--- src/rtl/udp_rx_decoder_param.sv ---
// UDP receive decoder: strips the 8-byte UDP header, streams the payload with
// byte keeps, and checks the pseudo-header checksum and UDP/IP length agreement.
module udp_rx_decoder_param #(
  parameter int DATA_BYTES = 4,
  parameter bit CHECK_LEN  = 1'b1
) (
  input  logic                    clk,
  input  logic                    reset,
  input  logic                    start,
  input  logic [31:0]             dest_ip,
  input  logic [31:0]             src_ip,
  input  logic [15:0]             len_ip,
  input  logic [8*DATA_BYTES-1:0] in_data,
  input  logic                    in_valid,
  output logic [15:0]             src_port,
  output logic [15:0]             dest_port,
  output logic [15:0]             len_udp,
  output logic [8*DATA_BYTES-1:0] out_data,
  output logic [DATA_BYTES-1:0]   out_keep,
  output logic                    out_valid,
  output logic                    out_last,
  output logic                    fin,
  output logic                    ok,
  output logic                    err_len,
  output logic                    err_csum
);
  localparam int W  = 8 * DATA_BYTES;
  localparam int NW = DATA_BYTES / 2;
  localparam int HB = 8 / DATA_BYTES;
  localparam logic [15:0] DB16 = 16'(DATA_BYTES);

  typedef enum logic [1:0] {IDLE, HDR, DATA, DONE} state_t;

  state_t      state;
  logic        hdr_cnt;
  logic [W-1:0] hdr_q;
  logic [15:0] acc;
  logic [15:0] len_ip_q;
  logic [15:0] bytes_left;
  logic        no_csum;
  logic        short_len;

  logic [DATA_BYTES-1:0] keep_c;
  logic [W-1:0]          data_m;
  logic [19:0]           beat_sum;
  logic [19:0]           seed_sum;
  logic [63:0]           hdr_next;
  logic                  last_hdr;
  logic                  el_c;
  logic                  ec_c;

  // Two end-around folds reduce any sum of up to 16 words to 16 bits.
  function automatic logic [15:0] fold(input logic [19:0] s);
    logic [16:0] t;
    t = {1'b0, s[15:0]} + {13'd0, s[19:16]};
    return t[15:0] + {15'd0, t[16]};
  endfunction

  always_comb begin
    keep_c = '0;
    for (int i = 0; i < DATA_BYTES; i++)
      if (state == HDR || 16'(i) < bytes_left) keep_c[DATA_BYTES-1-i] = 1'b1;
    data_m = '0;
    for (int i = 0; i < DATA_BYTES; i++)
      data_m[8*i +: 8] = keep_c[i] ? in_data[8*i +: 8] : 8'h00;
    beat_sum = {4'd0, acc};
    for (int j = 0; j < NW; j++)
      beat_sum = beat_sum + {4'd0, data_m[W-1-16*j -: 16]};
    seed_sum = {4'd0, src_ip[31:16]} + {4'd0, src_ip[15:0]} +
               {4'd0, dest_ip[31:16]} + {4'd0, dest_ip[15:0]} +
               20'h00011 + {4'd0, len_ip};
  end

  // Whole header is visible on its final beat: earlier beat in hdr_q, current in in_data.
  assign hdr_next = 64'({hdr_q, in_data});
  assign last_hdr = (HB == 1) || hdr_cnt;
  assign el_c     = (CHECK_LEN && (len_udp != len_ip_q)) || short_len;
  assign ec_c     = !no_csum && (acc != 16'hFFFF);

  always_ff @(posedge clk) begin
    if (!reset) begin
      state      <= IDLE;
      hdr_cnt    <= 1'b0;
      hdr_q      <= '0;
      acc        <= '0;
      len_ip_q   <= '0;
      bytes_left <= '0;
      no_csum    <= 1'b0;
      short_len  <= 1'b0;
      src_port   <= '0;
      dest_port  <= '0;
      len_udp    <= '0;
      out_data   <= '0;
      out_keep   <= '0;
      out_valid  <= 1'b0;
      out_last   <= 1'b0;
      fin        <= 1'b0;
      ok         <= 1'b0;
      err_len    <= 1'b0;
      err_csum   <= 1'b0;
    end else begin
      out_valid <= 1'b0;
      out_last  <= 1'b0;
      fin       <= 1'b0;
      ok        <= 1'b0;
      err_len   <= 1'b0;
      err_csum  <= 1'b0;
      case (state)
        IDLE: if (start) begin
          len_ip_q   <= len_ip;
          acc        <= fold(seed_sum);
          no_csum    <= 1'b0;
          hdr_cnt    <= 1'b0;
          bytes_left <= '0;
          src_port   <= '0;
          dest_port  <= '0;
          len_udp    <= '0;
          short_len  <= (len_ip < 16'd8);
          state      <= (len_ip < 16'd8) ? DONE : HDR;
        end
        HDR: if (in_valid) begin
          acc     <= fold(beat_sum);
          hdr_q   <= in_data;
          hdr_cnt <= ~hdr_cnt;
          if (last_hdr) begin
            src_port  <= hdr_next[63:48];
            dest_port <= hdr_next[47:32];
            len_udp   <= hdr_next[31:16];
            no_csum   <= (hdr_next[15:0] == 16'h0000);
            if (len_ip_q == 16'd8) begin
              state <= DONE;
            end else begin
              bytes_left <= len_ip_q - 16'd8;
              state      <= DATA;
            end
          end
        end
        DATA: if (in_valid) begin
          acc       <= fold(beat_sum);
          out_valid <= 1'b1;
          out_data  <= data_m;
          out_keep  <= keep_c;
          if (bytes_left <= DB16) begin
            out_last   <= 1'b1;
            bytes_left <= '0;
            state      <= DONE;
          end else begin
            bytes_left <= bytes_left - DB16;
          end
        end
        DONE: begin
          fin      <= 1'b1;
          err_len  <= el_c;
          err_csum <= ec_c;
          ok       <= !el_c && !ec_c;
          state    <= IDLE;
        end
        default: state <= IDLE;
      endcase
    end
  end
endmodule

--- config.mk ---
export PLATFORM = asap7
export DESIGN_NAME = udp_rx_decoder_param
export DESIGN_NICKNAME = d
export VERILOG_FILES = /design/src/rtl/udp_rx_decoder_param.sv
export SDC_FILE = /design/constraint.sdc
export NUM_CORES = 1
export LEC_CHECK = 0
export BUFFER_PORTS_ARGS = -buffer_cell BUFx2_ASAP7_75t_R
export CORE_MARGIN = 1
export CORE_UTILIZATION = 50
export CORNER = BC
export CTS_CLUSTER_SIZE = 28
export DETAILED_ROUTE_END_ITERATION = 7
export PLACE_DENSITY_LB_ADDON = 0.1
export SETUP_SLACK_MARGIN = 15.0
export SYNTH_ARGS = -nofsm -noshare
export SYNTH_HDL_FRONTEND = slang
export SYNTH_SLANG_ARGS = --single-unit
--- constraint.sdc ---
# times in ps, capacitances in fF
create_clock -name clk -period 1000 [get_ports clk]
set_input_delay 100 -clock clk [delete_from_list [all_inputs] [get_ports clk]]
set_output_delay 100 -clock clk [all_outputs]
set_load 2 [all_outputs]
==> results.cfg, run 1 <==
[route]
first_iter_violations = 218
drtAntennaViolNets = 0
drcViolationCount = 0
route.vias.total = 13090
drt_first_pass_iters = 5
route.final.wire_length_mm = 4.206
wl_per_cell_um = 2.435
vias_per_cell = 7.577

[timing]
setup_viol_count_final = 0
slew_violations = 0
number_of_hold_slack_violations_in_the_final_timing_report = 0
timing.slew.headroom = 0.1556
grt_setup_unrepaired = no
post-route-min-period_ps = 817.7
finalCritPeriodShare = 0.8177
fmaxAchievable_mhz = 1223
final.setup.tns_ps = 0
tightestPinTransition_ps = 270.2
finalClockSkew_ps = 12.73

[floorplanning]
core_area_um2 = 352.1
die_area_um2 = 440.1
initial_standard_cell_utilization_of_the_core = 0.5115
num_io_pins = 206
chipHeight_um = 20.98
die-width_um = 20.98
core.rowCount = 69

[placed_design]
portBuffers = 205
placed_cell_area_um2 = 193.2
place_congestion = 0.5673
post-dp-hpwl_mm = 3.314

[job]
max_cap_violation_count = 0

[global_route]
grt_usage = 0.1160
grt.overflow.total = 0
grt_pass1_vias = 12180
grt_start_max_net_pins = 88
grt_first_pass_wirelength_mm = 6.425

[logic_synthesis]
yosysWarnings = 1
postSynth.asyncResetShare = 0
synth.top_cells.by_area = DFFHQNx1_ASAP7_75t_R (28%), FAx1_ASAP7_75t_R (7.6%), AND2x2_ASAP7_75t_R (7.2%), OA211x2_ASAP7_75t_R (6.3%), XNOR2x2_ASAP7_75t_R (5.7%)
post_synthesis_net_count = 1606
synth_top_flop_cell = DFFHQNx1_ASAP7_75t_R
synth_most_common_cell = INVx1_ASAP7_75t_R
average_footprint_of_a_synthesized_cell_um2 = 0.1266
synth.cells.most_frequent = INVx1_ASAP7_75t_R (222), DFFHQNx1_ASAP7_75t_R (175), AND2x2_ASAP7_75t_R (149)
synth_cell_types = 48
post-synth-top-area-fraction = 0.2833
netlist_instances = 1423
netlist.top_cell.by_area = DFFHQNx1_ASAP7_75t_R
synth.yosys.seq_area_share = 0.2833
mappedNetlistArea_um2 = 180.1
ys_ff_latch = 175

[cts]
number_of_buffers_inserted_for_hold_repair_after_clock_tree_synthesis = 0
cts_tree = built
post_cts.resized_instances = 0
cts_max_path_buffers = 2
cts_root_buf = BUFx4_ASAP7_75t_R
htree_num_levels = 4
worstSkewPairLatency_ps = 70
worst_setup_hold_path_clk_slew_ps = 14
cts-buffers-inserted = 17
cts.sinks = 175
cts_post_setup_buffers_inserted = 0

[final_layout]
nets = 1759
fill_cells = 1913
finalInstanceArea_um2 = 199.3
multi_input_comb_area_um2 = 113.2
final-seq-area_um2 = 51.03
syn_to_final_growth_pct = 10.66
drive_gt1_frac = 0.4424
antenna_cells = 0

[critical_path]
start_kind = flop
worstSetupEndpointType = flop
r2r.worst_path.cells = 27
required_ps = 1056
critical_path_peak_fanout = 18
setup_slack_reg_to_reg_ps = 182
crit_arrival_ps = 874
crit-reg2reg-launch = bytes_left[2]
r2r_end = acc[15]
criticalPathCategory = flop to flop

[hold_path]
min-delay-path-class = flop to flop
worstHoldEndpoint = src_port[8]
min_delay_path_depth = 2
worstHoldStart = hdr_q[24]

[pwr]
p_leak_nw = 133.9
peakVddDrop_v = 0.003901
cellPowerDensity_nw_per_um2 = 11290

[run_status]
run_status = finished clean
==> cell usage in the layout, fill, tap and decap left out, types with 11 or more instances in the layout <==
cell type             instances
XNOR2x2_ASAP7_75t_R          64
AOI21x1_ASAP7_75t_R          16
XOR2x2_ASAP7_75t_R           47
INVx1_ASAP7_75t_R           222
AND4x1_ASAP7_75t_R           20
DFFHQNx1_ASAP7_75t_R        175
OAI21x1_ASAP7_75t_R          16
OAI22x1_ASAP7_75t_R          41
AND2x2_ASAP7_75t_R          149
BUFx2_ASAP7_75t_R           206
AO221x1_ASAP7_75t_R          11
MAJx2_ASAP7_75t_R            17
OA21x2_ASAP7_75t_R           40
FAx1_ASAP7_75t_R             67
NOR2x1_ASAP7_75t_R           41
OA211x2_ASAP7_75t_R          98
NAND2x1_ASAP7_75t_R          84
OR4x1_ASAP7_75t_R            12
AO21x1_ASAP7_75t_R           82
OR2x2_ASAP7_75t_R            17
AO32x1_ASAP7_75t_R           17
AND3x1_ASAP7_75t_R           31
BUFx10_ASAP7_75t_R           16
OR3x1_ASAP7_75t_R            13
==> cells by family after synthesis <==
| family | after synthesis | synth area share |
|---|---|---|
| adder cells (fa/ha/maj) | 84 | 0.08832 |
| flip-flops | 175 | 0.2833 |
| buffers and inverters | 296 | 0.08816 |
| AO/OA/AOI/OAI | 357 | 0.2359 |
| XOR/XNOR | 116 | 0.1037 |
| AND/OR/NAND/NOR | 395 | 0.2006 |
==> report_power, final <==
group,switching [mW],internal [mW]
Sequential,0.0349,0.325
Clock,0.112,0.132
Combinational,0.816,0.830
Total,0.963,1.29
==> flip-flops by register name, indices dropped and copies added, names as in the netlist, 2 cells and up <==
register,count
hdr_q,32
out_data,32
acc,16
bytes_left,16
dest_port,16
len_ip_q,16
len_udp,16
src_port,16
out_keep,4
state,2
==> per-layer routing <==
| metal | GRT usage | up-vias | routed length [um] |
|---|---|---|---|
| M3 | 0.2283 | 778 | 1985 |
| M5 | 0.03222 | 0 | 177 |
| M7 | 0 | - | 0 |
| M1 | - | 4930 | - |
| M4 | 0.02547 | 169 | 408 |
| M6 | 0 | 0 | 0 |
| M2 | 0.2802 | 7208 | 1635 |
==> layout make-up <==
type / instances / share of cell area
Tap cell: 138 / 0.02019
Sequential cell: 175 / 0.2560
Clock inverter: 11 / 0.008925
Timing Repair Buffer: 208 / 0.07630
Multi-Input combinational cell: 952 / 0.5680
Inverter: 222 / 0.04872
Clock buffer: 21 / 0.02180
==> per-stage QoR <==
step                      hold WS [ps]  utilization  total power, mW  instances  setup WS [ps]
after global routing             46.89       0.5660            2.325       1727          162.4
after CTS                        44.26       0.5660            2.248       1727          190.6
final                            45.18       0.5660            2.250       1727          182.3
after floorplan                  40.95            -            1.875       1423          276.1
after global placement           43.69       0.5487            1.998       1695          205.4
after detailed placement         44.17       0.5487            2.004       1695          193.6
==> critical path: stages, from the launching register on <==
cell,delay [ps]
DFFHQNx1_ASAP7_75t_R,54
AND3x1_ASAP7_75t_R,33
AND3x1_ASAP7_75t_R,37
NAND2x1_ASAP7_75t_R,11
OR3x1_ASAP7_75t_R,42
INVx1_ASAP7_75t_R,23
NAND2x1_ASAP7_75t_R,39
AND2x2_ASAP7_75t_R,30
FAx1_ASAP7_75t_R,71
OA222x2_ASAP7_75t_R,38
OR4x1_ASAP7_75t_R,31
AO221x1_ASAP7_75t_R,35
NAND3x1_ASAP7_75t_R,21
AO32x1_ASAP7_75t_R,23
AO31x2_ASAP7_75t_R,18
MAJx2_ASAP7_75t_R,20
XNOR2x2_ASAP7_75t_R,27
OR2x2_ASAP7_75t_R,18
FAx1_ASAP7_75t_R,23
NAND2x1_ASAP7_75t_R,13
NOR2x1_ASAP7_75t_R,17
AND3x1_ASAP7_75t_R,31
AND3x1_ASAP7_75t_R,29
AND2x2_ASAP7_75t_R,22
AND5x1_ASAP7_75t_R,33
AND2x2_ASAP7_75t_R,20
XNOR2x2_ASAP7_75t_R,26
AOI221x1_ASAP7_75t_R,10
==> worst max-delay path by stage <==
stage,slack [ps],cells after the start,startpoint,endpoint
finish,182,27,bytes_left[2],acc[15]
global route,162,27,bytes_left[2],acc[15]
CTS,191,27,bytes_left[2],acc[15]
detailed placement,194,27,bytes_left[2],acc[14]
global placement,205,27,bytes_left[2],acc[14]
floorplan,276,28,bytes_left[2],acc[14]
No activity file was read; power rests on OpenSTA's default activity.
==> inputs of run 2 (changes only) <==
==> constraint.sdc (replaced) <==
# times in ps, capacitances in fF
create_clock -name clk -period 720 [get_ports clk]
set_input_delay 72 -clock clk [delete_from_list [all_inputs] [get_ports clk]]
set_output_delay 72 -clock clk [all_outputs]
set_load 2 [all_outputs]
==> run 2 against run 1 <==
- sequential power rose by 38%
- die area did not move
- utilization rose by 0.87 points
- clock-buffer cell count did not move
- power rose by 43%
- hold slack got worse by 22 ps
- largest power group unchanged
- highest routed layer unchanged
==> results.cfg, run 2 (synthesis results as in run 1) <==
[run_status]
run_status = finished clean

[critical_path]
required_ps = 771
crit_arrival_ps = 734
cpMostUsedCell = NAND2x1_ASAP7_75t_R
criticalPathCategory = flop to flop
start_kind = flop
slowest_delay_ps = 49
r2r_end = acc[15]
setup_slack_reg_to_reg_ps = 37
crit-reg2reg-launch = bytes_left[7]
r2r.worst_path.cells = 28
slowest_stage = DFFHQNx2_ASAP7_75t_R
critical_path_peak_fanout = 6
worstSetupEndpointType = flop

[floorplanning]
die-width_um = 20.98
core.rowCount = 69
die_area_um2 = 440.1
num_io_pins = 206
chipHeight_um = 20.98
core_area_um2 = 352.1
initial_standard_cell_utilization_of_the_core = 0.5115

[final_layout]
antenna_cells = 0
final-instance-count-excl-fill = 1757
final_cell_mix = INVx1_ASAP7_75t_R (221), BUFx2_ASAP7_75t_R (205), DFFHQNx1_ASAP7_75t_R (173)
largest_registers_ranked_by_flip_flop_count = hdr_q x32, out_data x32
nets = 1789
fill_cells = 1936
drive_gt1_frac = 0.4595
layout.cells.most_common = INVx1_ASAP7_75t_R
syn_to_final_growth_pct = 12.35

[cts]
worst_setup_hold_path_clk_slew_ps = 15
worstSkewPairLatency_ps = 68
cts_tree = built
cts_max_path_buffers = 2
htree_num_levels = 4
number_of_buffers_inserted_for_hold_repair_after_clock_tree_synthesis = 0
cts_root_buf = BUFx4_ASAP7_75t_R
cts-buffers-inserted = 17
cts.sinks = 175

[pwr]
cellPowerDensity_nw_per_um2 = 15940
peakVddDrop_v = 0.006229
p_leak_nw = 137.4
power_mw = 3.226

[hold_path]
worstHoldEndpoint = out_data[0]
worstHoldStart = in_data[0]
min_delay_path_depth = 2
min-delay-path-class = primary input to flop

[timing]
finalClockSkew_ps = 9.314
number_of_hold_slack_violations_in_the_final_timing_report = 0
timing.slew.headroom = 0.2628
final.setup.worst_slack_ps = 36.52
slew_violations = 0
tightestPinTransition_ps = 235.9
timing.hold.ws_ps = 23.11
final.setup.tns_ps = 0
post-route-min-period_ps = 683.5
grt_setup_unrepaired = no
finalCritPeriodShare = 0.9493
fmaxAchievable_mhz = 1463
setup_viol_count_final = 0

[route]
drtAntennaViolNets = 0
drcViolationCount = 0
vias_per_cell = 7.551
route.vias.total = 13270
route.final.wire_length_mm = 4.243
drt_first_pass_iters = 4
first_iter_violations = 344
wl_per_cell_um = 2.415

[global_route]
grt_start_max_net_pins = 117
m4_usage = 0.02690
grt_usage = 0.1169
grt_first_pass_wirelength_mm = 6.490
grt.overflow.total = 0
groute.layer.m3.usage = 0.2253
grt-busiest-layer = M2
m2_usage = 0.2872
grt_pass1_vias = 12280

[job]
max_cap_violation_count = 0

[placed_design]
portBuffers = 205
post-dp-hpwl_mm = 3.342
preCtsSetupSlack_ps = -4.775
place_congestion = 0.5953
number_of_placed_cells_counting_well_taps = 1708
==> run 2: changes by cell type in the layout (fill, tap and decap cells not counted), moves of 2 or more <==
cell	before	now
DFFHQNx2_ASAP7_75t_R	0	2
CKINVDCx6p67_ASAP7_75t_R	3	1
BUFx3_ASAP7_75t_R	3	31
AND3x4_ASAP7_75t_R	0	2
BUFx6f_ASAP7_75t_R	0	2
CKINVDCx5p33_ASAP7_75t_R	0	2
AND3x2_ASAP7_75t_R	0	3
BUFx4f_ASAP7_75t_R	0	2
DFFHQNx1_ASAP7_75t_R	175	173
AND3x1_ASAP7_75t_R	31	26
==> run 2: final cells by class <==
type	instances	area [um^2]	area share
multi-input combinational	952	113.6	0.5613
timing repair buffer	238	17.95	0.08870
tap	138	4.024	0.01989
inverter	222	9.725	0.04806
clock buffer	21	4.272	0.02111
sequential	175	51.06	0.2523
clock inverter	11	1.750	0.008646
==> run 2: metrics by stage <==
step	cell area (um^2)	utilization
finish	202.4	0.5747
global route	202.4	0.5747
CTS	201.2	0.5713
detailed placement	194.5	0.5524
global placement	194.5	0.5524
floorplan	180.3	-
==> run 2: timing repair <==
item	4_1_cts	5_1_grt
pin swaps	5	8
gates cloned	0	0
setup endpoints to repair	5	5
resized for setup	2	6
setup buffers	7	10
==> run 2: where the power goes <==
part | switching [mW] | leakage [nW] | total [mW] | internal [mW]
Combinational | 1.16 | 104 | 2.39 | 1.24
Clock | 0.159 | 4.96 | 0.337 | 0.178
Sequential | 0.0452 | 28.8 | 0.496 | 0.451
==> run 2: worst max-delay path, delay by kind of cell (launching register included) <==
kind | cells | cell delay, ps
fa+ha+maj | 3 | 87
compound gates | 4 | 82
buf+inv | 2 | 31
xor+xnor | 3 | 82
flops | 1 | 49
simple gates | 16 | 331
==> run 2: how the worst max path moves through the flow <==
stage,depth (start not counted),end,startpoint
floorplan,28,acc[14],bytes_left[2]
CTS,28,acc[15],bytes_left[7]
finish,28,acc[15],bytes_left[7]
detailed placement,27,acc[14],bytes_left[7]
global route,28,acc[15],bytes_left[7]
global placement,27,acc[14],bytes_left[7]
==> run 2: per-layer routing <==
| metal | vias to the layer above | routed length [um] |
|---|---|---|
| M6 | 0 | 0 |
| M3 | 818 | 1963 |
| M7 | - | 0 |
| M4 | 179 | 410 |
| M1 | 4993 | - |
| M5 | 0 | 180 |
| M2 | 7277 | 1688 |
==> inputs of run 3 (changes only) <==
--- a/config.mk
+++ b/config.mk
@@ -7,7 +7,7 @@
 export LEC_CHECK = 0
 export BUFFER_PORTS_ARGS = -buffer_cell BUFx2_ASAP7_75t_R
 export CORE_MARGIN = 1
-export CORE_UTILIZATION = 50
+export CORE_UTILIZATION = 53
 export CORNER = BC
 export CTS_CLUSTER_SIZE = 28
 export DETAILED_ROUTE_END_ITERATION = 7
==> run 3 against run 2 <==
- sequential power about the same
- sequential share of layout area about the same
- clock skew decreased by 2.4 ps
- cell area about the same
- cell count decreased by 0.28%
- fmax decreased by 0.75%
- clock power increased by 8.9%
- routed wire length decreased by 0.87%
- via count increased by 1.1%
- first-iteration DRC count decreased by 5.8%
- hold slack improved by 2.4 ps
- non-clock buffer count decreased by 1
- critical endpoint unchanged
==> results.cfg, run 3 (synthesis results as in run 1) <==
[timing]
tightestPinTransition_ps = 244.1
fmaxAchievable_mhz = 1452
timing.hold.ws_ps = 25.55
post-route-min-period_ps = 688.6
number_of_hold_slack_violations_in_the_final_timing_report = 0
setup_viol_count_final = 0
finalCritPeriodShare = 0.9564
finalClockSkew_ps = 6.937
final.setup.tns_ps = 0
timing.slew.headroom = 0.2371
grt_setup_unrepaired = no
slew_violations = 0
final.setup.worst_slack_ps = 31.37

[critical_path]
slowest_stage = FAx1_ASAP7_75t_R
criticalPathCategory = flop to flop
cpMostUsedCell = AND3x2_ASAP7_75t_R
worstSetupEndpointType = flop
path_delay_family = simple AND/OR/NAND/NOR gates
critical_path_peak_fanout = 10
required_ps = 771
crit_arrival_ps = 739
start_kind = flop
cp_num_buf_inv = 1
slowest_delay_ps = 52

[cts]
cts_root_buf = BUFx4_ASAP7_75t_R
number_of_buffers_inserted_for_hold_repair_after_clock_tree_synthesis = 0
cts_max_path_buffers = 2
cts.sinks = 175
worstSkewPairLatency_ps = 66
cts-buffers-inserted = 17
cts_tree = built
worst_setup_hold_path_clk_slew_ps = 15
htree_num_levels = 4

[floorplanning]
chipHeight_um = 20.43
core_area_um2 = 332.1
die_area_um2 = 417.5
die-width_um = 20.43
core.rowCount = 67
initial_standard_cell_utilization_of_the_core = 0.5423
num_io_pins = 206

[placed_design]
number_of_placed_cells_counting_well_taps = 1705
place_congestion = 0.5878
placed_cell_area_um2 = 194.5
portBuffers = 205
post-dp-hpwl_mm = 3.282
preCtsSetupSlack_ps = 6.574

[pwr]
peakVddDrop_v = 0.005403
cellPowerDensity_nw_per_um2 = 16080
power.share.clock = 0.113
power_mw = 3.252
switching_power_mw = 1.368
p_leak_nw = 137.8
power_report.internal_total_mw = 1.884
power.share.switching = 0.4206
pwr-share-seq = 0.152
combinational_power_share = 0.735

[route]
drtAntennaViolNets = 0
route.final.wire_length_mm = 4.206
drt_first_pass_iters = 6
detailroute.wirelength.m4_um = 433
route.vias.total = 13420
wl_per_cell_um = 2.401
wl_m2_mm = 1.638
routed-wl-m3_mm = 1.955
drcViolationCount = 0
vias_per_cell = 7.657
first_iter_violations = 324

[final_layout]
final-seq-area_um2 = 51.04
layout.cells.most_common = INVx1_ASAP7_75t_R
fill_cells = 1831
finalInstanceArea_um2 = 202.3
largest_registers_ranked_by_flip_flop_count = hdr_q x32, out_data x32
syn_to_final_growth_pct = 12.31
core_occupancy_in_the_finished_layout = 0.6090
nets = 1788
multi_input_comb_area_um2 = 113.4
final_cell_mix = INVx1_ASAP7_75t_R (221), BUFx2_ASAP7_75t_R (207), DFFHQNx1_ASAP7_75t_R (174)
antenna_cells = 0
drive_gt1_frac = 0.4580
final-instance-count-excl-fill = 1752

[global_route]
grt_usage = 0.1218
grt_start_max_net_pins = 95
grt.overflow.total = 0
grt_pass1_vias = 12370
grt_first_pass_wirelength_mm = 6.442

[run_status]
run_status = finished clean

[job]
max_cap_violation_count = 0

[hold_path]
min-delay-path-class = primary input to flop
-- run 3: cell types whose count changed in the layout (fill, tap and decap cells not counted), moves of 2 or more --
| cell | delta |
|---|---|
| AND3x2_ASAP7_75t_R | +2 |
| AND3x4_ASAP7_75t_R | -2 |
| BUFx4f_ASAP7_75t_R | -2 |
| BUFx24_ASAP7_75t_R | +2 |
| BUFx2_ASAP7_75t_R | +2 |
| INVx3_ASAP7_75t_R | -2 |
-- run 3: power by group through the flow --
stage	Sequential [mW]	Clock, mW	Combinational [mW]
after floorplan	0.500	0	2.11
after global placement	0.508	0	2.31
after detailed placement	0.508	0	2.32
after CTS	0.495	0.369	2.34
after global routing	0.498	0.378	2.47
final	0.495	0.367	2.39
-- run 3: worst paths after layout --
| check | startpoint | endpoint | slack (ps) | cells past startpoint |
|---|---|---|---|---|
| worst max-delay path | bytes_left[3] | acc[15] | 31 | 26 |
| worst min-delay path | in_data[0] | out_data[0] | 26 | 2 |
| worst max register to register | bytes_left[3] | acc[15] | 31 | 26 |
| worst min register to register | acc[3] | acc[3] | 45 | 1 |
-- run 3: cell type report --
class	instances	area share
tap	134	0.01932
multi-input combinational	952	0.5604
inverter	222	0.04808
clock buffer	23	0.02501
timing repair buffer	237	0.08801
sequential	175	0.2523
clock inverter	9	0.006847
-- run 3: per-layer routing --
metal	GRT usage	vias up
M1	-	4989
M2	0.3027	7453
M3	0.2338	794
M4	0.02651	177
M5	0.03297	2
M6	0	0
M7	0	-
-- run 3: worst register-to-register path, delay by kind of cell (launching register included) --
family / cells / stage delay [ps]
AND/OR/NAND/NOR: 15 / 335
AO/OA/AOI/OAI: 5 / 125
adder cells (fa/ha/maj): 3 / 96
XOR/XNOR: 2 / 52
flip-flops: 1 / 45
buffers and inverters: 1 / 23
-- run 3: what timing repair did --
action,CTS,global route
pin swaps,3,8
resized for setup,0,3
setup endpoints to repair,2,4
setup buffers,4,11
cloned,0,0
